This design was run with modified .lib files in place of the original ASAP7 PDK's. Gate delays, capacitances and power were changed (see the excerpt below), so these are not the results of the original ASAP7. The PDK's .lef, .gds and wire RC files are unchanged.

**config.mk**
```make
export PLATFORM = asap7
export DESIGN_NAME = pipe_stage_skid
export DESIGN_NICKNAME = d
export VERILOG_FILES = /design/src/rtl/pipe_pkg.sv /design/src/rtl/pipe_stage_skid_sat_counter.sv /design/src/rtl/pipe_stage_skid.sv
export SDC_FILE = /design/constraint.sdc
export NUM_CORES = 1
export LEC_CHECK = 0
export BUFFER_PORTS_ARGS = -buffer_cell BUFx2_ASAP7_75t_R
export CORE_ASPECT_RATIO = 0.6
export CORE_MARGIN = 1
export CORE_UTILIZATION = 40
export CORNER = TC
export CTS_CLUSTER_SIZE = 25
export DETAILED_ROUTE_END_ITERATION = 6
export GPL_TIMING_DRIVEN = 0
export PLACE_DENSITY_LB_ADDON = 0.25
export SLEW_MARGIN = 10
export SYNTH_ARGS = -nofsm -noshare
export SYNTH_HDL_FRONTEND = slang
export SYNTH_SLANG_ARGS = --single-unit
export TC_NLDM_LIB_FILES = /design/modified/asap7sc7p5t_AO_RVT_TT_nldm_211120.lib /design/modified/asap7sc7p5t_INVBUF_RVT_TT_nldm_220122.lib /design/modified/asap7sc7p5t_OA_RVT_TT_nldm_211120.lib /design/modified/asap7sc7p5t_SIMPLE_RVT_TT_nldm_211120.lib /design/modified/asap7sc7p5t_SEQ_RVT_TT_nldm_220123.lib
```
**constraint.sdc**
```tcl
# times in ps, capacitances in fF
create_clock -name clk -period 550 [get_ports clk]
set_clock_uncertainty 15 [all_clocks]
set_input_delay 55 -clock clk [delete_from_list [all_inputs] [get_ports clk]]
set_output_delay 55 -clock clk [all_outputs]
set_load 5 [all_outputs]
```
**src/rtl/pipe_pkg.sv**
```systemverilog
// Shared definitions for the inter-stage pipeline latches: state encoding
// for the skid-buffered stage and the payload layout used to pack DATA_W.
package pipe_pkg;

    // Skid stage occupancy: EMPTY (nothing held), FULL (main valid),
    // SKID (main and skid both valid).
    typedef enum logic [1:0] {
        ST_EMPTY = 2'd0,
        ST_FULL  = 2'd1,
        ST_SKID  = 2'd2
    } pipe_state_t;

    // Payload field widths: IR32 + PC32 + R1 32 + Rd5 + ctl5.
    localparam int unsigned IR_W  = 32;
    localparam int unsigned PC_W  = 32;
    localparam int unsigned R1_W  = 32;
    localparam int unsigned RD_W  = 5;
    localparam int unsigned CTL_W = 5;

    // Field offsets, LSB first: ctl, rd, r1, pc, ir.
    localparam int unsigned CTL_OFF = 0;
    localparam int unsigned RD_OFF  = CTL_OFF + CTL_W;
    localparam int unsigned R1_OFF  = RD_OFF + RD_W;
    localparam int unsigned PC_OFF  = R1_OFF + R1_W;
    localparam int unsigned IR_OFF  = PC_OFF + PC_W;

    localparam int unsigned PAYLOAD_W = IR_OFF + IR_W;  // 106

    // Packs the stage fields into one flat payload word.
    function automatic logic [PAYLOAD_W-1:0] pack_payload(
        input logic [IR_W-1:0]  ir,
        input logic [PC_W-1:0]  pc,
        input logic [R1_W-1:0]  r1,
        input logic [RD_W-1:0]  rd,
        input logic [CTL_W-1:0] ctl
    );
        return {ir, pc, r1, rd, ctl};
    endfunction

endpackage

```
**src/rtl/pipe_stage_skid_sat_counter.sv**
```systemverilog
// Saturating up-counter: increments on inc, sticks at all-ones.
module sat_counter #(
    parameter int unsigned CNT_W = 16
) (
    input  logic             clk,
    input  logic             rst,
    input  logic             inc,
    output logic [CNT_W-1:0] q
);

    // Count up on inc until the all-ones ceiling, then hold.
    always_ff @(posedge clk or negedge rst) begin
        if (!rst) begin
            q <= '0;
        end else if (inc && (q != '1)) begin
            q <= q + 1'b1;
        end
    end

endmodule

```
**src/rtl/pipe_stage_skid.sv**
```systemverilog
// Pipeline stage register with valid/ready handshake and a 2-entry skid
// buffer. Both handshake outputs and out_data come straight from flops.
module pipe_stage_skid
    import pipe_pkg::*;
#(
    parameter int unsigned DATA_W      = 106,
    parameter int unsigned ZERO_BUBBLE = 1,
    parameter int unsigned CNT_W       = 16
) (
    input  logic              clk,
    input  logic              rst,
    input  logic              flush,
    input  logic              in_valid,
    output logic              in_ready,
    input  logic [DATA_W-1:0] in_data,
    output logic              out_valid,
    input  logic              out_ready,
    output logic [DATA_W-1:0] out_data,
    output logic [CNT_W-1:0]  stall_cnt
);

    pipe_state_t       state;
    logic [DATA_W-1:0] main_q;
    logic [DATA_W-1:0] skid_q;
    logic              out_valid_q;
    logic              in_ready_q;
    logic              in_xfer;
    logic              out_xfer;

    assign in_xfer  = in_valid & in_ready_q;
    assign out_xfer = out_valid_q & out_ready;

    // Occupancy FSM with registered handshake flags and the two data regs.
    always_ff @(posedge clk or negedge rst) begin
        if (!rst) begin
            state       <= ST_EMPTY;
            main_q      <= '0;
            skid_q      <= '0;
            out_valid_q <= 1'b0;
            in_ready_q  <= 1'b1;
        end else if (flush) begin
            state       <= ST_EMPTY;
            out_valid_q <= 1'b0;
            in_ready_q  <= 1'b1;
            if (ZERO_BUBBLE != 0) begin
                main_q <= '0;
            end
        end else begin
            case (state)
                ST_EMPTY: begin
                    if (in_xfer) begin
                        state       <= ST_FULL;
                        main_q      <= in_data;
                        out_valid_q <= 1'b1;
                        in_ready_q  <= 1'b1;
                    end
                end
                ST_FULL: begin
                    if (in_xfer && out_xfer) begin
                        main_q <= in_data;
                    end else if (in_xfer) begin
                        state      <= ST_SKID;
                        skid_q     <= in_data;
                        in_ready_q <= 1'b0;
                    end else if (out_xfer) begin
                        state       <= ST_EMPTY;
                        out_valid_q <= 1'b0;
                        if (ZERO_BUBBLE != 0) begin
                            main_q <= '0;
                        end
                    end
                end
                ST_SKID: begin
                    if (out_xfer) begin
                        state      <= ST_FULL;
                        main_q     <= skid_q;
                        in_ready_q <= 1'b1;
                    end
                end
                default: begin
                    state       <= ST_EMPTY;
                    out_valid_q <= 1'b0;
                    in_ready_q  <= 1'b1;
                    main_q      <= '0;
                end
            endcase
        end
    end

    assign out_valid = out_valid_q;
    assign in_ready  = in_ready_q;
    // main_q is cleared on every entry to EMPTY when ZERO_BUBBLE is set,
    // so it can drive out_data directly without a gating mux.
    assign out_data  = main_q;

    sat_counter #(
        .CNT_W(CNT_W)
    ) u_stall_cnt (
        .clk (clk),
        .rst (rst),
        .inc (out_valid_q & ~out_ready),
        .q   (stall_cnt)
    );

endmodule

```
**asap7_excerpts/config.mk**
```make
# From asap7/config.mk (excerpt)
# The design's config.mk overrides what is set with ?=.
export DONT_USE_CELLS          = *x1p*_ASAP7* *xp*_ASAP7*
export DONT_USE_CELLS          += SDF* ICG*
export IO_PLACER_H             ?= M4
export IO_PLACER_V             ?= M5
export PLACE_DENSITY ?= 0.60
export MIN_ROUTING_LAYER       ?= M2
export MIN_CLK_ROUTING_LAYER   ?= M4
export MAX_ROUTING_LAYER       ?= M7
```
**asap7_excerpts/tech.lef**
```lef
# From asap7/lef/asap7_tech_1x_201209.lef (excerpt)
LAYER M1
  TYPE ROUTING ;
  DIRECTION VERTICAL ;
  PITCH 0.036 ;
  WIDTH 0.018 ;
END M1
LAYER M2
  TYPE ROUTING ;
  DIRECTION HORIZONTAL ;
  WIDTH 0.018 ;
  PITCH 0.045 0.036 ;
END M2
LAYER M3
  TYPE ROUTING ;
  DIRECTION VERTICAL ;
  PITCH 0.036 ;
  WIDTH 0.018 ;
END M3
LAYER M4
  TYPE ROUTING ;
  DIRECTION HORIZONTAL ;
  PITCH 0.048 ;
  WIDTH 0.024 ;
END M4
LAYER M5
  TYPE ROUTING ;
  DIRECTION VERTICAL ;
  PITCH 0.048 ;
  WIDTH 0.024 ;
END M5
LAYER M6
  TYPE ROUTING ;
  DIRECTION HORIZONTAL ;
  PITCH 0.064 ;
  WIDTH 0.032 ;
END M6
LAYER M7
  TYPE ROUTING ;
  DIRECTION VERTICAL ;
  PITCH 0.064 ;
  WIDTH 0.032 ;
  TYPE ROUTING ;
  DIRECTION VERTICAL ;
END M7
# From asap7/lef/asap7sc7p5t_28_R_1x_220121a.lef (excerpt)
SITE asap7sc7p5t
  CLASS CORE ;
  SIZE 0.054 BY 0.270 ;
END asap7sc7p5t
```
**asap7_excerpts/setRC.tcl**
```tcl
# From asap7/setRC.tcl (excerpt)
# kohm/um and fF/um, for estimates until the routed wires are extracted.
set_layer_rc -layer M2 -resistance 4.62311E-02 -capacitance 1.84542E-01
set_layer_rc -layer M3 -resistance 3.63251E-02 -capacitance 1.53955E-01
set_layer_rc -layer M4 -resistance 2.03083E-02 -capacitance 1.89434E-01
set_layer_rc -layer M5 -resistance 1.93005E-02 -capacitance 1.71593E-01
set_layer_rc -layer M6 -resistance 1.18619E-02 -capacitance 1.76146E-01
set_layer_rc -layer M7 -resistance 1.25311E-02 -capacitance 1.47030E-01
set_wire_rc -signal -resistance 3.23151E-02 -capacitance 1.73323E-01
set_wire_rc -clock -resistance 5.13971E-02 -capacitance 1.44549E-01
```
**asap7_excerpts/modified/cells.lib**
```liberty
/* Modified .lib (not the original ASAP7 values) */
/* An excerpt, not the whole library; the values are the modified ones that the flow read. It holds,
   for a selection of cell families, the type with the most instances after synthesis of the first
   run. It also covers part of the worst setup path after synthesis of the first run. Delay tables
   are given for some arcs of that path, cut to the rows and columns near its slews and loads. The
   other tables are samples, cut to their first index points. Units and nominal conditions, the same
   in each file, are given once. Other cells, attributes and tables are omitted. */
/* /design/modified/asap7sc7p5t_AO_RVT_TT_nldm_211120.lib (modified) */
library (asap7sc7p5t_AO_RVT_TT_nldm_211120) {
  delay_model : table_lookup;
  capacitive_load_unit (1,ff);
  leakage_power_unit : "1pW";
  time_unit : "1ps";
  voltage_unit : "1V";
  nom_voltage : 0.7;
  lu_table_template (delay_template_7x7_x1) {
    variable_1 : input_net_transition;
    variable_2 : total_output_net_capacitance;
  }
  cell (AO21x1_ASAP7_75t_R) {
    area : 0.08748;
    leakage_power () {
      value : 158.946;
    }
    pin (Y) {
      direction : output;
      function : "(A1 * A2) + (B)";
      timing () {
        related_pin : "A1";
        timing_sense : positive_unate;
        timing_type : combinational;
        cell_rise (delay_template_7x7_x1) {
          index_1 ("5, 10");
          index_2 ("0.72, 1.44");
          values ( \
            "22.0453, 26.3723", \
            "23.5102, 27.835" \
          );
        }
      }
    }
    pin (A1) {
      direction : input;
      capacitance : 0.689471;
      rise_capacitance : 0.689471;
      fall_capacitance : 0.678874;
    }
    pin (A2) {
      direction : input;
      capacitance : 0.706825;
      rise_capacitance : 0.706825;
      fall_capacitance : 0.706316;
    }
    pin (B) {
      direction : input;
      capacitance : 0.707714;
      rise_capacitance : 0.699992;
      fall_capacitance : 0.707714;
    }
  }
}
/* /design/modified/asap7sc7p5t_INVBUF_RVT_TT_nldm_220122.lib (modified) */
library (asap7sc7p5t_INVBUF_RVT_TT_nldm_211120) {
  lu_table_template (delay_template_7x7_x1) {
    variable_1 : input_net_transition;
    variable_2 : total_output_net_capacitance;
  }
  power_lut_template (power_template_7x7_x1) {
    variable_1 : input_transition_time;
    variable_2 : total_output_net_capacitance;
  }
  cell (BUFx2_ASAP7_75t_R) {
    area : 0.0729;
    leakage_power () {
      value : 170.532;
    }
    pin (Y) {
      direction : output;
      function : "A";
    }
    pin (A) {
      direction : input;
      capacitance : 0.502222;
      rise_capacitance : 0.502222;
      fall_capacitance : 0.502176;
    }
  }
  cell (BUFx6f_ASAP7_75t_R) {
    area : 0.1458;
    pin (Y) {
      direction : output;
      function : "A";
      timing () {
        related_pin : "A";
        timing_sense : positive_unate;
        timing_type : combinational;
        cell_fall (delay_template_7x7_x1) {
          index_1 ("20, 40, 80");
          index_2 ("2.88, 5.76, 11.52");
          values ( \
            "25.7251, 28.4095, 32.9685", \
            "33.0012, 35.8188, 40.5362", \
            "43.05, 46.1171, 51.0314" \
          );
        }
      }
    }
    pin (A) {
      direction : input;
      capacitance : 1.1307;
      rise_capacitance : 1.12959;
      fall_capacitance : 1.1307;
    }
  }
  cell (INVx1_ASAP7_75t_R) {
    area : 0.04374;
    leakage_power () {
      value : 59.8558;
    }
    pin (Y) {
      direction : output;
      function : "!A";
      timing () {
        related_pin : "A";
        timing_sense : negative_unate;
        timing_type : combinational;
        cell_rise (delay_template_7x7_x1) {
          index_1 ("5, 10");
          index_2 ("0.72, 1.44, 2.88");
          values ( \
            "6.83808, 9.74284, 15.4197", \
            "8.61237, 11.4997, 17.1398" \
          );
        }
      }
      internal_power () {
        related_pin : "A";
        rise_power (power_template_7x7_x1) {
          index_1 ("5, 10");
          index_2 ("0.72, 1.44, 2.88");
          values ( \
            "0.161696, 0.165927, 0.168785", \
            "0.154595, 0.158587, 0.159809" \
          );
        }
      }
    }
    pin (A) {
      direction : input;
      capacitance : 0.613729;
      rise_capacitance : 0.613729;
      fall_capacitance : 0.613451;
    }
  }
}
/* /design/modified/asap7sc7p5t_OA_RVT_TT_nldm_211120.lib (modified) */
library (asap7sc7p5t_OA_RVT_TT_nldm_211120) {
  lu_table_template (delay_template_7x7_x1) {
    variable_1 : input_net_transition;
    variable_2 : total_output_net_capacitance;
  }
  power_lut_template (power_template_7x7_x1) {
    variable_1 : input_transition_time;
    variable_2 : total_output_net_capacitance;
  }
  cell (OA21x2_ASAP7_75t_R) {
    area : 0.10206;
    leakage_power () {
      value : 200.939;
    }
    pin (Y) {
      direction : output;
      function : "(A1 * B) + (A2 * B)";
      timing () {
        related_pin : "A1";
        timing_sense : positive_unate;
        timing_type : combinational;
        cell_rise (delay_template_7x7_x1) {
          index_1 ("5, 10, 20");
          index_2 ("1.44, 2.88");
          values ( \
            "20.1935, 23.7242", \
            "21.6495, 25.1778", \
            "24.8187, 28.2934" \
          );
        }
      }
      internal_power () {
        related_pin : "B";
        when : "(!A1 * A2)";
        rise_power (power_template_7x7_x1) {
          index_1 ("5, 10, 20");
          index_2 ("1.44, 2.88, 5.76");
          values ( \
            "0.180214, 0.188922, 0.197758", \
            "0.176372, 0.184818, 0.193879", \
            "0.17203, 0.17594, 0.185782" \
          );
        }
      }
    }
    pin (A1) {
      direction : input;
      capacitance : 0.52695;
      rise_capacitance : 0.519788;
      fall_capacitance : 0.52695;
    }
    pin (A2) {
      direction : input;
      capacitance : 0.555646;
      rise_capacitance : 0.554728;
      fall_capacitance : 0.555646;
    }
    pin (B) {
      direction : input;
      capacitance : 0.544021;
      rise_capacitance : 0.544021;
      fall_capacitance : 0.536855;
    }
  }
}
/* /design/modified/asap7sc7p5t_SIMPLE_RVT_TT_nldm_211120.lib (modified) */
library (asap7sc7p5t_SIMPLE_RVT_TT_nldm_211120) {
  lu_table_template (delay_template_7x7_x1) {
    variable_1 : input_net_transition;
    variable_2 : total_output_net_capacitance;
  }
  cell (AND2x2_ASAP7_75t_R) {
    area : 0.08748;
    leakage_power () {
      value : 170.756;
    }
    pin (Y) {
      direction : output;
      function : "(A * B)";
    }
    pin (A) {
      direction : input;
      capacitance : 0.512326;
      rise_capacitance : 0.512326;
      fall_capacitance : 0.498309;
    }
    pin (B) {
      direction : input;
      capacitance : 0.557901;
      rise_capacitance : 0.557586;
      fall_capacitance : 0.557901;
    }
  }
  cell (AND3x2_ASAP7_75t_R) {
    area : 0.10206;
    pin (Y) {
      direction : output;
      function : "(A * B * C)";
      timing () {
        related_pin : "C";
        timing_sense : positive_unate;
        timing_type : combinational;
        cell_fall (delay_template_7x7_x1) {
          index_1 ("5, 10, 20, 40");
          index_2 ("2.88, 5.76");
          values ( \
            "20.0505, 25.0396", \
            "21.7764, 26.7767", \
            "25.395, 30.4351", \
            "31.6548, 36.7128" \
          );
        }
      }
    }
    pin (A) {
      direction : input;
      capacitance : 0.625885;
      rise_capacitance : 0.624516;
      fall_capacitance : 0.625885;
    }
    pin (B) {
      direction : input;
      capacitance : 0.583853;
      rise_capacitance : 0.583853;
      fall_capacitance : 0.571731;
    }
    pin (C) {
      direction : input;
      capacitance : 0.619161;
      rise_capacitance : 0.619161;
      fall_capacitance : 0.606178;
    }
  }
  cell (NAND2x1_ASAP7_75t_R) {
    area : 0.08748;
    leakage_power () {
      value : 83.0243;
    }
    pin (Y) {
      direction : output;
      function : "(!A) + (!B)";
      timing () {
        related_pin : "A";
        timing_sense : negative_unate;
        timing_type : combinational;
        cell_rise (delay_template_7x7_x1) {
          index_1 ("5, 10, 20");
          index_2 ("0.72, 1.44");
          values ( \
            "12.9714, 16.6766", \
            "15.1156, 18.9425", \
            "19.6884, 23.4431" \
          );
        }
      }
    }
    pin (A) {
      direction : input;
      capacitance : 1.19812;
      rise_capacitance : 1.19812;
      fall_capacitance : 1.1543;
    }
    pin (B) {
      direction : input;
      capacitance : 1.1983;
      rise_capacitance : 1.1965;
      fall_capacitance : 1.1983;
    }
  }
  cell (NOR2x1_ASAP7_75t_R) {
    area : 0.08748;
    leakage_power () {
      value : 96.8341;
    }
    pin (Y) {
      direction : output;
      function : "(!A * !B)";
    }
    pin (A) {
      direction : input;
      capacitance : 0.86117;
      rise_capacitance : 0.828819;
      fall_capacitance : 0.86117;
    }
    pin (B) {
      direction : input;
      capacitance : 0.874775;
      rise_capacitance : 0.874775;
      fall_capacitance : 0.872651;
    }
  }
  cell (NOR2x2_ASAP7_75t_R) {
    area : 0.1458;
    pin (Y) {
      direction : output;
      function : "(!A * !B)";
      timing () {
        related_pin : "A";
        timing_sense : negative_unate;
        timing_type : combinational;
        cell_rise (delay_template_7x7_x1) {
          index_1 ("10, 20, 40");
          index_2 ("1.44, 2.88");
          values ( \
            "18.147, 22.9764", \
            "22.0934, 27.4876", \
            "27.3608, 33.8361" \
          );
        }
      }
    }
    pin (A) {
      direction : input;
      capacitance : 1.66048;
      rise_capacitance : 1.60187;
      fall_capacitance : 1.66048;
    }
    pin (B) {
      direction : input;
      capacitance : 1.76371;
      rise_capacitance : 1.76371;
      fall_capacitance : 1.75743;
    }
  }
  cell (OR3x1_ASAP7_75t_R) {
    area : 0.08748;
    leakage_power () {
      value : 101.75;
    }
    pin (Y) {
      direction : output;
      function : "(A) + (B) + (C)";
    }
    pin (A) {
      direction : input;
      capacitance : 0.786707;
      rise_capacitance : 0.786707;
      fall_capacitance : 0.783918;
    }
    pin (B) {
      direction : input;
      capacitance : 0.735572;
      rise_capacitance : 0.720518;
      fall_capacitance : 0.735572;
    }
    pin (C) {
      direction : input;
      capacitance : 0.735953;
      rise_capacitance : 0.719494;
      fall_capacitance : 0.735953;
    }
  }
  cell (OR5x1_ASAP7_75t_R) {
    area : 0.11664;
    pin (Y) {
      direction : output;
      function : "(A) + (B) + (C) + (D) + (E)";
      timing () {
        related_pin : "C";
        timing_sense : positive_unate;
        timing_type : combinational;
        cell_fall (delay_template_7x7_x1) {
          index_1 ("20, 40, 80");
          index_2 ("1.44, 2.88");
          values ( \
            "68.4434, 78.2685", \
            "73.6877, 83.4821", \
            "82.4896, 92.5799" \
          );
        }
      }
    }
    pin (A) {
      direction : input;
      capacitance : 0.687159;
      rise_capacitance : 0.687159;
      fall_capacitance : 0.685345;
    }
    pin (B) {
      direction : input;
      capacitance : 0.624657;
      rise_capacitance : 0.609347;
      fall_capacitance : 0.624657;
    }
    pin (C) {
      direction : input;
      capacitance : 0.622448;
      rise_capacitance : 0.606699;
      fall_capacitance : 0.622448;
    }
    pin (D) {
      direction : input;
      capacitance : 0.623286;
      rise_capacitance : 0.607865;
      fall_capacitance : 0.623286;
    }
    pin (E) {
      direction : input;
      capacitance : 0.672906;
      rise_capacitance : 0.656367;
      fall_capacitance : 0.672906;
    }
  }
  cell (TIEHIx1_ASAP7_75t_R) {
    area : 0.04374;
    leakage_power () {
      value : 0.99959;
    }
    pin (H) {
      direction : output;
      function : "1";
    }
  }
  cell (XNOR2x1_ASAP7_75t_R) {
    area : 0.17496;
    leakage_power () {
      value : 202.143;
    }
    pin (Y) {
      direction : output;
      function : "(A * B) + (!A * !B)";
      timing () {
        related_pin : "A";
        timing_sense : positive_unate;
        timing_type : combinational;
        when : "B";
        cell_rise (delay_template_7x7_x1) {
          index_1 ("5, 10");
          index_2 ("0.72, 1.44, 2.88");
          values ( \
            "20.2039, 22.4815, 26.1159", \
            "21.7086, 23.886, 27.6039" \
          );
        }
      }
    }
    pin (A) {
      direction : input;
      capacitance : 1.398;
      rise_capacitance : 1.36745;
      fall_capacitance : 1.398;
    }
    pin (B) {
      direction : input;
      capacitance : 1.39504;
      rise_capacitance : 1.385;
      fall_capacitance : 1.39504;
    }
  }
}
/* /design/modified/asap7sc7p5t_SEQ_RVT_TT_nldm_220123.lib (modified) */
library (asap7sc7p5t_SEQ_RVT_TT_nldm_220123) {
  lu_table_template (delay_template_7x7) {
    variable_1 : input_net_transition;
    variable_2 : total_output_net_capacitance;
  }
  power_lut_template (passive_power_template_7x1) {
    variable_1 : input_transition_time;
  }
  cell (DFFASRHQNx1_ASAP7_75t_R) {
    area : 0.37908;
    leakage_power () {
      value : 401.091;
    }
    pin (QN) {
      direction : output;
      function : "IQN";
      timing () {
        related_pin : "CLK";
        timing_sense : non_unate;
        timing_type : rising_edge;
        cell_fall (delay_template_7x7) {
          index_1 ("5, 10");
          index_2 ("0.72, 1.44, 2.88");
          values ( \
            "81.0903, 90.1062, 104.185", \
            "83.7431, 92.7797, 106.865" \
          );
        }
      }
    }
    pin (CLK) {
      direction : input;
      capacitance : 0.569366;
      rise_capacitance : 0.569366;
      fall_capacitance : 0.567148;
      internal_power () {
        when : "(!D * !RESETN * !SETN * !QN)";
        rise_power (passive_power_template_7x1) {
          index_1 ("5, 10");
          values ( \
            "0.285705, 0.282596" \
          );
        }
      }
    }
    pin (D) {
      direction : input;
      capacitance : 0.690865;
      rise_capacitance : 0.690865;
      fall_capacitance : 0.687269;
    }
    pin (RESETN) {
      direction : input;
      capacitance : 0.909942;
      rise_capacitance : 0.909942;
      fall_capacitance : 0.906909;
    }
    pin (SETN) {
      direction : input;
      capacitance : 1.32772;
      rise_capacitance : 1.32501;
      fall_capacitance : 1.32772;
    }
    ff (IQN,IQNN) {
      clear : "!SETN";
      clocked_on : "CLK";
      next_state : "!D";
      preset : "!RESETN";
    }
  }
}
```
Results with the modified .lib:
# Use of the excerpt's cells after synthesis of the first run
[synth_cells_by_type]
columns = ["cell_type", "n", "total_area_um2"]
rows = [
  ["INVx1", 234, 10.235],
  ["DFFASRHQNx1", 232, 87.947],
  ["OA21x2", 114, 11.635],
  ["NOR2x1", 112, 9.798],
  ["AO21x1", 110, 9.623],
  ["AND2x2", 109, 9.535],
  ["OR3x1", 109, 9.535],
  ["BUFx2", 105, 7.654],
  ["XNOR2x1", 8, 1.400],
  ["OR5x1", 3, 0.350],
  ["NAND2x1", 3, 0.262],
  ["NOR2x2", 2, 0.292],
  ["BUFx6f", 1, 0.146],
  ["AND3x2", 1, 0.102],
  ["TIEHIx1", 1, 0.044],
  ["other types (20)", 278, 33.126],
  ["total", 1422, 191.683],
]

# Slew, load and delay along the worst setup path after synthesis of the first run
# OpenSTA, ideal clock, no wires.
[synth_path_start]
kind = "flip-flop to flip-flop"
launch_clock_arrival_ps = 0.0
[synth_arcs]
columns = ["cell_type", "arc", "edges", "input_slew_ps", "output_load_fF", "cell_delay_ps", "out_arrival_ps"]
rows = [
  ["DFFASRHQNx1", "CLK to QN", "rise to fall", 0.0, 2.68, 99.6, 99.6],
  ["OR5x1", "E to Y", "fall to fall", 57.0, 3.03, 89.4, 189.0],
  ["OR5x1", "C to Y", "fall to fall", 44.5, 2.76, 83.7, 272.7],
  ["BUFx6f", "A to Y", "fall to fall", 42.8, 6.28, 37.0, 309.6],
  ["AND3x2", "C to Y", "fall to fall", 15.7, 3.06, 24.2, 333.8],
  ["NOR2x2", "A to Y", "fall to rise", 14.2, 0.69, 17.2, 351.0],
]
[synth_capture]
arrival_time_ps = 351.0
t_required_ps = 492.1
path_slack_ps = 141.1

Results with the modified .lib:
==> flow_summary.ini, run 1 <==
[status]
status = finished, final reports clean

[setup_path]
cp-end-kind = register
crit_chain = INVx1 > OR4x1 > BUFx3 > NOR2x2 > BUFx3 > BUFx3 > OA21x2
crit_path_frequent_cell = BUFx3
cpPeakStageDelay_ps = 108
cp_slowest_cell = DFFASRHQNx1
arrival_ps = 529
crit_path_start_kind = register
path_buf_inv = 4
reg2reg_from = state[1]
path_class = reg -> reg
cp_max_fo = 10
crit_family = buffers and inverters
reg2reg_slack_ps = 80
rr_endpoint = skid_q[87]
required_ps = 610
rr_worst_depth = 7

[logic_synthesis]
ys_seq_elements = 232
yosysUniqueCellTypes = 35
synth_fa_ha_area_share_pct = 0
synth-simple-area-share_pct = 16.7
synth_area_um2 = 192
avgSynthCellArea_um2 = 0.135
synth-compound-area-share_pct = 25.6
synthXorXnorAreaFrac_pct = 0.981
seq_area_frac_synth_pct = 45.9
ys_warn_count = 1
synth_comb_area_leader = compound AO/OA/AOI/OAI gates
synth_cells = 1422
ys.flop_type = DFFASRHQNx1
async_reset_ff_share_pct = 100

[sta]
tightest_slew_ps = 177
fin_setup_tns_ps = 0
drv_slew = 0
rsz0062_at_grt = no
finalCritPeriodShare_pct = 85.4
relSlewSlack_pct = 44.7
setup_viol = 0
hold_viol = 0
hold_slack_ps = 5.38
fmax_mhz = 2130
fin_crit_ps = 470

[power]
p_clk_share_pct = 25.6
sw_frac_of_total_pct = 32.8
power.total_uw = 2170
p_leak_uw = 0.210
powerDensity_nw_per_um2 = 8950
p_seq_share_pct = 37.4
p_int_uw = 1450
power_frac_comb_pct = 37.0
netSwitchingPower_uw = 711
worst_ir_drop_vdd_v = 0.00409

[finish]
area_delta_synth_final_pct = 26.2
design_area_um2 = 242
final_nets = 2161
drive_gt1_share_pct = 37.8
final_cells = 2216
seqCellArea_um2 = 87.9
antenna_cells = 0
multi_input_area_um2 = 83.0
fillCellCount = 2534

[floorplanning]
die_w_um = 30.3
num_rows = 62
core_area_um2 = 472
initial_core_util_pct = 40.6
ios = 235
die_h_um = 19.0
fp.dieArea_um2 = 574

[routing]
drc = 0
vias = 16100
wl_per_cell_um = 2.30
initialDrtViolationCount = 319
drt_pass1_iterations = 4
wl_um = 5100
routed_via_density = 7.28
ant_nets = 0

[run]
cap_violations = 0

[worst_hold_path]
whs_path_depth = 4
hold_class = in -> reg
min_from = in_data[16]
min_delay_worst_endpoint = skid_q[16]

[clocking]
cts_tree = built
cts.sink_count = 232
cts-buffers-inserted = 16
clkTransAtPathRegs_ps = 22
cts.htree.levels = 1
clk_path_buf_depth = 3
ctsResizeCount = 0
clk_latency_ps = 105
cts_root_buf = BUFx8

[placement]
place_congestion = 0.567
hpwl_um = 3690
port_buffers = 231
placed_cell_area_um2 = 225
numPlacedInstances = 2044

[global_route]
grt_max_degree = 66
grt_pass1_vias = 14100
grt.total_usage_pct = 10.3
overflow = 0
grt_pass1_wl_um = 7750
[how the worst max path moves through the flow]
stage                            end        startpoint  cells after the start
finish                    skid_q[87]          state[1]                      7
global route              skid_q[85]          state[1]                      7
CTS                       skid_q[95]          state[1]                      7
detailed placement      out_data[10]          state[0]                      7
global placement            in_ready               rst                      1
floorplan           u_stall_cnt.q[0]  u_stall_cnt.q[4]                      5
[registers in the layout (all words and copies together), names as in the netlist]
register	flops
skid_q	106
in_ready	1
out_data	106
state	2
u_stall_cnt.q	16
out_valid	1
[synth_stat cells (2+ instances only)]
cell type | number | share of area, %
XNOR2x2 | 3 | 0.25
INVx1 | 234 | 5.3
AO32x1 | 106 | 6.5
AND2x2 | 109 | 5.0
AND5x1 | 3 | 0.18
BUFx2 | 105 | 4.0
NOR2x1 | 112 | 5.1
AO21x1 | 110 | 5.0
OR5x1 | 3 | 0.18
INVx2 | 2 | 0.061
AOI21x1 | 3 | 0.18
OR4x1 | 5 | 0.27
AND3x1 | 7 | 0.32
NOR2x2 | 2 | 0.15
OA211x2 | 2 | 0.12
OR3x1 | 109 | 5.0
BUFx3 | 27 | 1.2
XNOR2x1 | 8 | 0.73
DFFASRHQNx1 | 232 | 46
AO22x1 | 106 | 7.3
NAND2x1 | 3 | 0.14
AND4x1 | 5 | 0.27
OA21x2 | 114 | 6.1
[per-stage QoR]
stage	utilization (%)	worst slack, ps
3_3_place_gp	47.3	-469
6_report	51.3	80.3
4_1_cts	50.9	80.7
2_1_floorplan	-	141
3_5_place_dp	47.7	83.9
5_1_grt	51.3	61.5
[metal layers]
metal / track usage, % / vias to the layer above / wire, um
M2: 26.5 / 8997 / 2080
M7: 0 / - / 0
M6: 0 / 0 / 0
M4: 2.28 / 211 / 469
M5: 2.59 / 0 / 228
M3: 19.6 / 1081 / 2320
M1: - / 5844 / -
[cell usage in the layout, fill, tap and decap left out, types with 2 or more instances in the layout]
master	synthesis	routed
AND2x2	109	109
AND3x1	7	7
AND4x1	5	5
AND5x1	3	3
AO21x1	110	110
AO22x1	106	106
AO32x1	106	106
AOI21x1	3	3
BUFx10	0	4
BUFx16f	0	14
BUFx2	105	479
BUFx24	0	4
BUFx3	27	29
BUFx8	0	4
DFFASRHQNx1	232	232
INVx1	234	234
INVx2	2	2
INVx3	1	4
NAND2x1	3	3
NOR2x1	112	112
NOR2x2	2	2
OA211x2	2	2
OA21x2	114	114
OR3x1	109	109
OR4x1	5	5
OR5x1	3	3
TIEHIx1	1	232
XNOR2x1	8	8
XNOR2x2	3	3
[layout make-up]
cell class,count,share of cell area [%]
plain buffers,134,4.25
inverters,237,4.31
repair buffers,379,12.1
multi-input cells,818,34.3
tie cells,232,4.19
flip-flops and latches,232,36.4
clock inverters,5,0.169
well taps,156,1.88
clock buffers,23,2.48
[cells by family (layout without fill, tap and decap cells)]
logic type | after synthesis | count (layout)
AOI/OAI and AO/OA | 446 | 446
xor gates and xnor gates | 11 | 11
buffers and inverters | 371 | 778
DFF | 232 | 232
other | 1 | 232
and+or+nand+nor | 361 | 361
[power by group through the flow]
stage	clock network [uW]	logic (uW)	registers [uW]
floorplan	0	594	810
global placement	0	762	826
global route	576	831	819
finish	555	800	810
detailed placement	0	773	823
CTS	561	796	810
[worst register-to-register path: cells and delay by family (launching register included)]
kind / cells / stage delay [ps]
simple gates: 2 / 111
flops: 1 / 108
buf+inv: 4 / 178
compound gates: 1 / 28
[what timing repair did]
action | 4_1_cts | 5_1_grt
hold endpoints to repair | 232 | 27
hold buffers | 117 | 27
setup buffers | 0 | 0
(Power assumes the default switching activity.)
==> run 2, diff against run 1 <==
--- a/config.mk
+++ b/config.mk
@@ -5,6 +5,7 @@
 export SDC_FILE = /design/constraint.sdc
 export NUM_CORES = 1
 export LEC_CHECK = 0
+export ABC_AREA = 1
 export BUFFER_PORTS_ARGS = -buffer_cell BUFx2_ASAP7_75t_R
 export CORE_ASPECT_RATIO = 0.6
 export CORE_MARGIN = 1
Results with the modified .lib:
==> run 2 against run 1 <==
Compared with the run above: clock power down 3.6%; sequential power up 16%; final area rose by 2.7%; fmax up 3.1%; die area decreased by 4.1%; power increased by 41%; synthesized cell count down 9.1%; critical endpoint is now out_data[88].
==> flow_summary.ini, run 2 <==
[status]
status = finished, final reports clean

[logic_synthesis]
seq_area_frac_synth_pct = 48.0
netlist.area_leader.share_pct = 48.0
synth.most_common_cell = INVx1
synth_area_leaders = DFFASRHQNx1 (48%), OAI21x1 (16%), OAI22x1 (8.5%)
ys_seq_elements = 232
ys_warn_count = 1
avgSynthCellArea_um2 = 0.142
synth_top_area_cell = DFFASRHQNx1
synth_area_um2 = 183
yosysUniqueCellTypes = 25
ys.flop_type = DFFASRHQNx1
synth_cells = 1292
yosys-top-cells-count = INVx1 (346), OAI21x1 (247), DFFASRHQNx1 (232)
async_reset_ff_share_pct = 100

[clocking]
ctsResizeCount = 0
clk_path_buf_depth = 3
clk_latency_ps = 104
cts.sink_count = 232
cts-buffers-inserted = 16
cts_root_buf = BUFx8
cts.htree.levels = 1
clkTransAtPathRegs_ps = 24
cts_tree = built

[setup_path]
required_ps = 606
cp_max_fo = 10
crit_path_frequent_cell = INVx1
path_class = reg -> reg
crit_chain = INVx1 > NAND2x1 > BUFx2 > BUFx4 > OAI22x1 > INVx1 > OAI21x1
crit_path_start_kind = register
startpoint = state[1]
arrival_ps = 512
cpPeakStageDelay_ps = 116
cp-end-kind = register
cp_slowest_cell = DFFASRHQNx1
reg2reg_from = state[1]

[finish]
drive_gt1_share_pct = 39.3
area_delta_synth_final_pct = 35.8
final_cell_mix = BUFx2 (627), INVx1 (346), OAI21x1 (247)
design_area_um2 = 249
final_common_cell = BUFx2
antenna_cells = 0
final_nets = 2246

[routing]
wl_per_cell_um = 1.92
drc = 0
wl_m2_um = 1730
ant_nets = 0
drt_pass1_iterations = 4
vias = 14500
routed-wl-m3_um = 2050
dr.max_layer_used = M5
routed_via_density = 6.31
dr_wl_m4_um = 380
initialDrtViolationCount = 247
wl_um = 4400

[sta]
hold_viol = 0
drv_slew = 0
fmax_mhz = 2190
setup_viol = 0
finalCritPeriodShare_pct = 82.8
tightest_slew_ps = 184
rsz0062_at_grt = no
fin_ws_ps = 94.3
fin_crit_ps = 456
relSlewSlack_pct = 42.4

[power]
powerDensity_nw_per_um2 = 12300
worst_ir_drop_vdd_v = 0.00536
p_leak_uw = 0.227

[floorplanning]
num_rows = 61
die_w_um = 29.6
initial_core_util_pct = 40.4
die_h_um = 18.6
fp.dieArea_um2 = 550
core_area_um2 = 454
ios = 235

[worst_hold_path]
min_from = in_data[8]
hold_class = in -> reg

[global_route]
grt_pass1_wl_um = 6920
overflow = 0
grt.total_usage_pct = 9.65
grt_max_degree = 62
grt_pass1_vias = 13900

[placement]
pre_cts_ws_ps = 94.3
port_buffers = 234
hpwl_um = 3120
place_congestion = 0.566
placed_cell_area_um2 = 217

[run]
cap_violations = 0
[run 2: changes by cell type in the layout (fill, tap and decap cells not counted), moves of 9 or more]
| cell | before | now |
|---|---|---|
| OR3x1 | 109 | 1 |
| AND2x2 | 109 | 11 |
| OAI22x1 | 0 | 107 |
| XOR2x2 | 0 | 14 |
| NOR2x1 | 112 | 8 |
| INVx1 | 234 | 346 |
| AO21x1 | 110 | 2 |
| AO22x1 | 106 | 0 |
| OAI21x1 | 0 | 247 |
| NAND2x1 | 3 | 108 |
| AO32x1 | 106 | 0 |
| BUFx2 | 479 | 627 |
| BUFx12f | 0 | 9 |
[run 2: cell type report]
type	instances	area (um^2)
Fill cell	2443	205
Timing Repair Buffer	594	44.9
Buffer	83	8.43
Tie cell	232	10.1
Clock buffer	20	5.51
Inverter	348	15.3
Sequential cell	232	87.9
Tap cell	153	4.46
Multi-Input combinational cell	628	71.4
Clock inverter	5	0.598
[run 2: worst paths after layout]
path,to,slack (ps),depth (start not counted)
min in group asynchronous,u_stall_cnt.q[9],6,4
setup / recovery,out_data[88],94,7
setup reg to reg,out_data[88],94,7
hold reg to reg,out_data[22],72,3
hold / removal,out_data[8],4,7
max in group asynchronous,out_data[45],202,7
[run 2: worst max-delay path: cells and delay by family (launching register included)]
| family | cells | cell delay [ps] |
|---|---|---|
| AOI/OAI and AO/OA | 2 | 36 |
| buffers and inverters | 4 | 189 |
| DFF | 1 | 116 |
| and+or+nand+nor | 1 | 55 |
[run 2: through the flow]
step / utilization (%) / total power [uW] / hold slack [ps] / cells / setup TNS (ps)
floorplan: - / 2020 / -1.33 / 1523 / 0
global placement: 47.3 / 2310 / 66.6 / 1910 / -27587
detailed placement: 47.7 / 2320 / 36.8 / 1914 / 0
CTS: 54.7 / 3060 / 0.00111 / 2290 / 0
global route: 54.8 / 3160 / 0.0655 / 2295 / 0
finish: 54.8 / 3060 / 3.57 / 2295 / 0
[run 2: where the power goes]
part	total, uW	switching (uW)	internal (uW)
Clock	535	212	323
Sequential	940	130	810
Combinational	1580	833	748
Total	3060	1170	1880
[run 2: cell families after synthesis]
group,Yosys count,share of synthesized area (%)
AOI/OAI and AO/OA,465,30.5
xor gates and xnor gates,15,1.31
buffers and inverters,431,12.9
DFF,232,48.0
other,1,0.0239
and+or+nand+nor,148,7.18
[run 2: repair_timing]
action	CTS	global route
hold buffers	351	5
endpoints found under the hold margin	289	5
setup buffers	0	0
[run 2: layer usage]
metal / up-vias / track usage [%]
M2: 7963 / 23.2
M1: 5501 / -
M4: 221 / 2.45
M7: - / 0
M6: 0 / 0
M3: 796 / 19.0
M5: 0 / 2.85
==> run 3, diff against run 2 <==
--- a/config.mk
+++ b/config.mk
@@ -5,7 +5,7 @@
 export SDC_FILE = /design/constraint.sdc
 export NUM_CORES = 1
 export LEC_CHECK = 0
-export ABC_AREA = 1
+export ABC_AREA = 0
 export BUFFER_PORTS_ARGS = -buffer_cell BUFx2_ASAP7_75t_R
 export CORE_ASPECT_RATIO = 0.6
 export CORE_MARGIN = 1
==> constraint.sdc (replaced) <==
# times in ps, capacitances in fF
create_clock -name clk -period 400 [get_ports clk]
set_clock_uncertainty 15 [all_clocks]
set_input_delay 40 -clock clk [delete_from_list [all_inputs] [get_ports clk]]
set_output_delay 40 -clock clk [all_outputs]
set_load 5 [all_outputs]
Results with the modified .lib:
==> run 3 against run 2 <==
Compared with the run above: the flow now finishes with violations (setup timing); combinational power decreased by 22%; via count increased by 15%; hold slack got worse by 0.79 ps; setup slack lost 100 ps; critical endpoint is now out_data[13]; largest cell class unchanged.
==> flow_summary.ini, run 3 (synthesized netlist as in run 1, its figures left out) <==
[setup_path]
required_ps = 459
path_buf_inv = 3
arrival_ps = 465
reg2reg_slack_ps = -6
cp_slowest_cell = DFFASRHQNx1
cpPeakStageDelay_ps = 127
cp-end-kind = register
cp_max_fo = 7
crit_path_frequent_cell = BUFx12f
crit_family = flip-flops
crit_chain = BUFx6f > BUFx12f > BUFx12f > NOR2x1 > AO22x1 > AO21x1 > AO32x1
path_class = reg -> reg
crit_path_start_kind = register

[routing]
dr_wl_m4_um = 558
wl_m2_um = 2100
drc = 0
wl_um = 5330
initialDrtViolationCount = 327
routed-wl-m3_um = 2450
ant_nets = 0
drt_pass1_iterations = 4
routed_via_density = 7.17
vias = 16700
wl_per_cell_um = 2.29

[placement]
place_congestion = 0.570
pre_cts_ws_ps = -65.3
port_buffers = 231
numPlacedInstances = 2044
placed_cell_area_um2 = 225
hpwl_um = 3710

[power]
p_leak_uw = 0.249
power.total_uw = 3100
worst_ir_drop_vdd_v = 0.00537
powerDensity_nw_per_um2 = 12000

[global_route]
overflow = 0
grt.total_usage_pct = 10.8
grt_pass1_vias = 15100
grt_pass1_wl_um = 8100
grt_max_degree = 60

[finish]
final_cells = 2330
antenna_cells = 0
design_area_um2 = 258
final_common_cell = BUFx2
final_cell_mix = BUFx2 (493), INVx1 (232), DFFASRHQNx1 (232), TIEHIx1 (232), OA21x2 (114)
seqCellArea_um2 = 87.9
fin_util_pct = 54.7
drive_gt1_share_pct = 42.1
multi_input_area_um2 = 84.1
area_delta_synth_final_pct = 34.8
final_nets = 2275
fillCellCount = 2541

[clocking]
cts.htree.levels = 1
clkTransAtPathRegs_ps = 22
clk_latency_ps = 105
cts.sink_count = 232
cts_root_buf = BUFx8
cts_tree = built
clk_path_buf_depth = 3
cts-buffers-inserted = 16

[floorplanning]
die_w_um = 30.3
core_area_um2 = 472
num_rows = 62
die_h_um = 19.0
fp.dieArea_um2 = 574
ios = 235
initial_core_util_pct = 40.6

[status]
failed_checks = setup timing
status = finished, violations left

[sta]
rsz0062_at_grt = yes
finalCritPeriodShare_pct = 102
setup_viol = 17
relSlewSlack_pct = 39.6
fmax_mhz = 2460
fin_ws_ps = -6.45
hold_viol = 0
tightest_slew_ps = 193
fin_crit_ps = 406
drv_slew = 0

[run]
cap_violations = 0

[worst_hold_path]
hold_class = in -> async
[run 3: final cells by class]
class | instances | area share [%]
flip-flops and latches | 232 | 34.0
multi-input cells | 818 | 32.6
repair buffers | 494 | 15.2
plain buffers | 133 | 5.96
inverters | 237 | 4.05
tie cells | 232 | 3.93
clock buffers | 23 | 2.28
well taps | 156 | 1.76
clock inverters | 5 | 0.265
[run 3: report_power, final]
group	total (uW)	switching (uW)	internal [uW]	leakage, uW
clock network	762	294	468	0.0121
registers	1110	139	971	0.0555
logic	1230	577	648	0.181
total	3100	1010	2090	0.249
[run 3: final timing paths]
kind                       startpoint  cells after the start            to
setup / recovery             state[1]                      7  out_data[13]
min in group clk             in_valid                      5      state[0]
setup reg to reg             state[1]                      7  out_data[13]
max in group asynchronous         rst                      9  out_data[51]
hold reg to reg             skid_q[1]                      2     skid_q[1]
hold / removal                    rst                      6   out_data[1]
[run 3: timing repair]
action	CTS	global route
setup buffers	23	7
setup endpoints to repair	227	202
hold buffers	224	0
pin swaps	5	19
gates cloned	0	5
endpoints found under the hold margin	289	0
[run 3: tightest hold or removal path: stages]
cell	delay [ps]
BUFx2	16
BUFx2	19
BUFx2	20
BUFx8	25
BUFx2	21
BUFx8	39
[run 3: metrics by stage]
step,hold WS [ps],setup TNS [ps]
2_1_floorplan,-16.3,-11.2
3_3_place_gp,68.5,-65221
3_5_place_dp,23.7,-7307
4_1_cts,0.690,-9.36
5_1_grt,1.95,-698
6_report,2.78,-38.2
[run 3: routing by layer]
metal  part of all wire [%]  global-route usage, %  vias to the layer above
M5                      4.2                   2.65                        0
M1                        -                      -                     6069
M4                       10                   2.78                      208
M7                        0                      0                        -
M6                        0                      0                        0
M2                       39                   27.1                     9216
M3                       46                   20.8                     1212
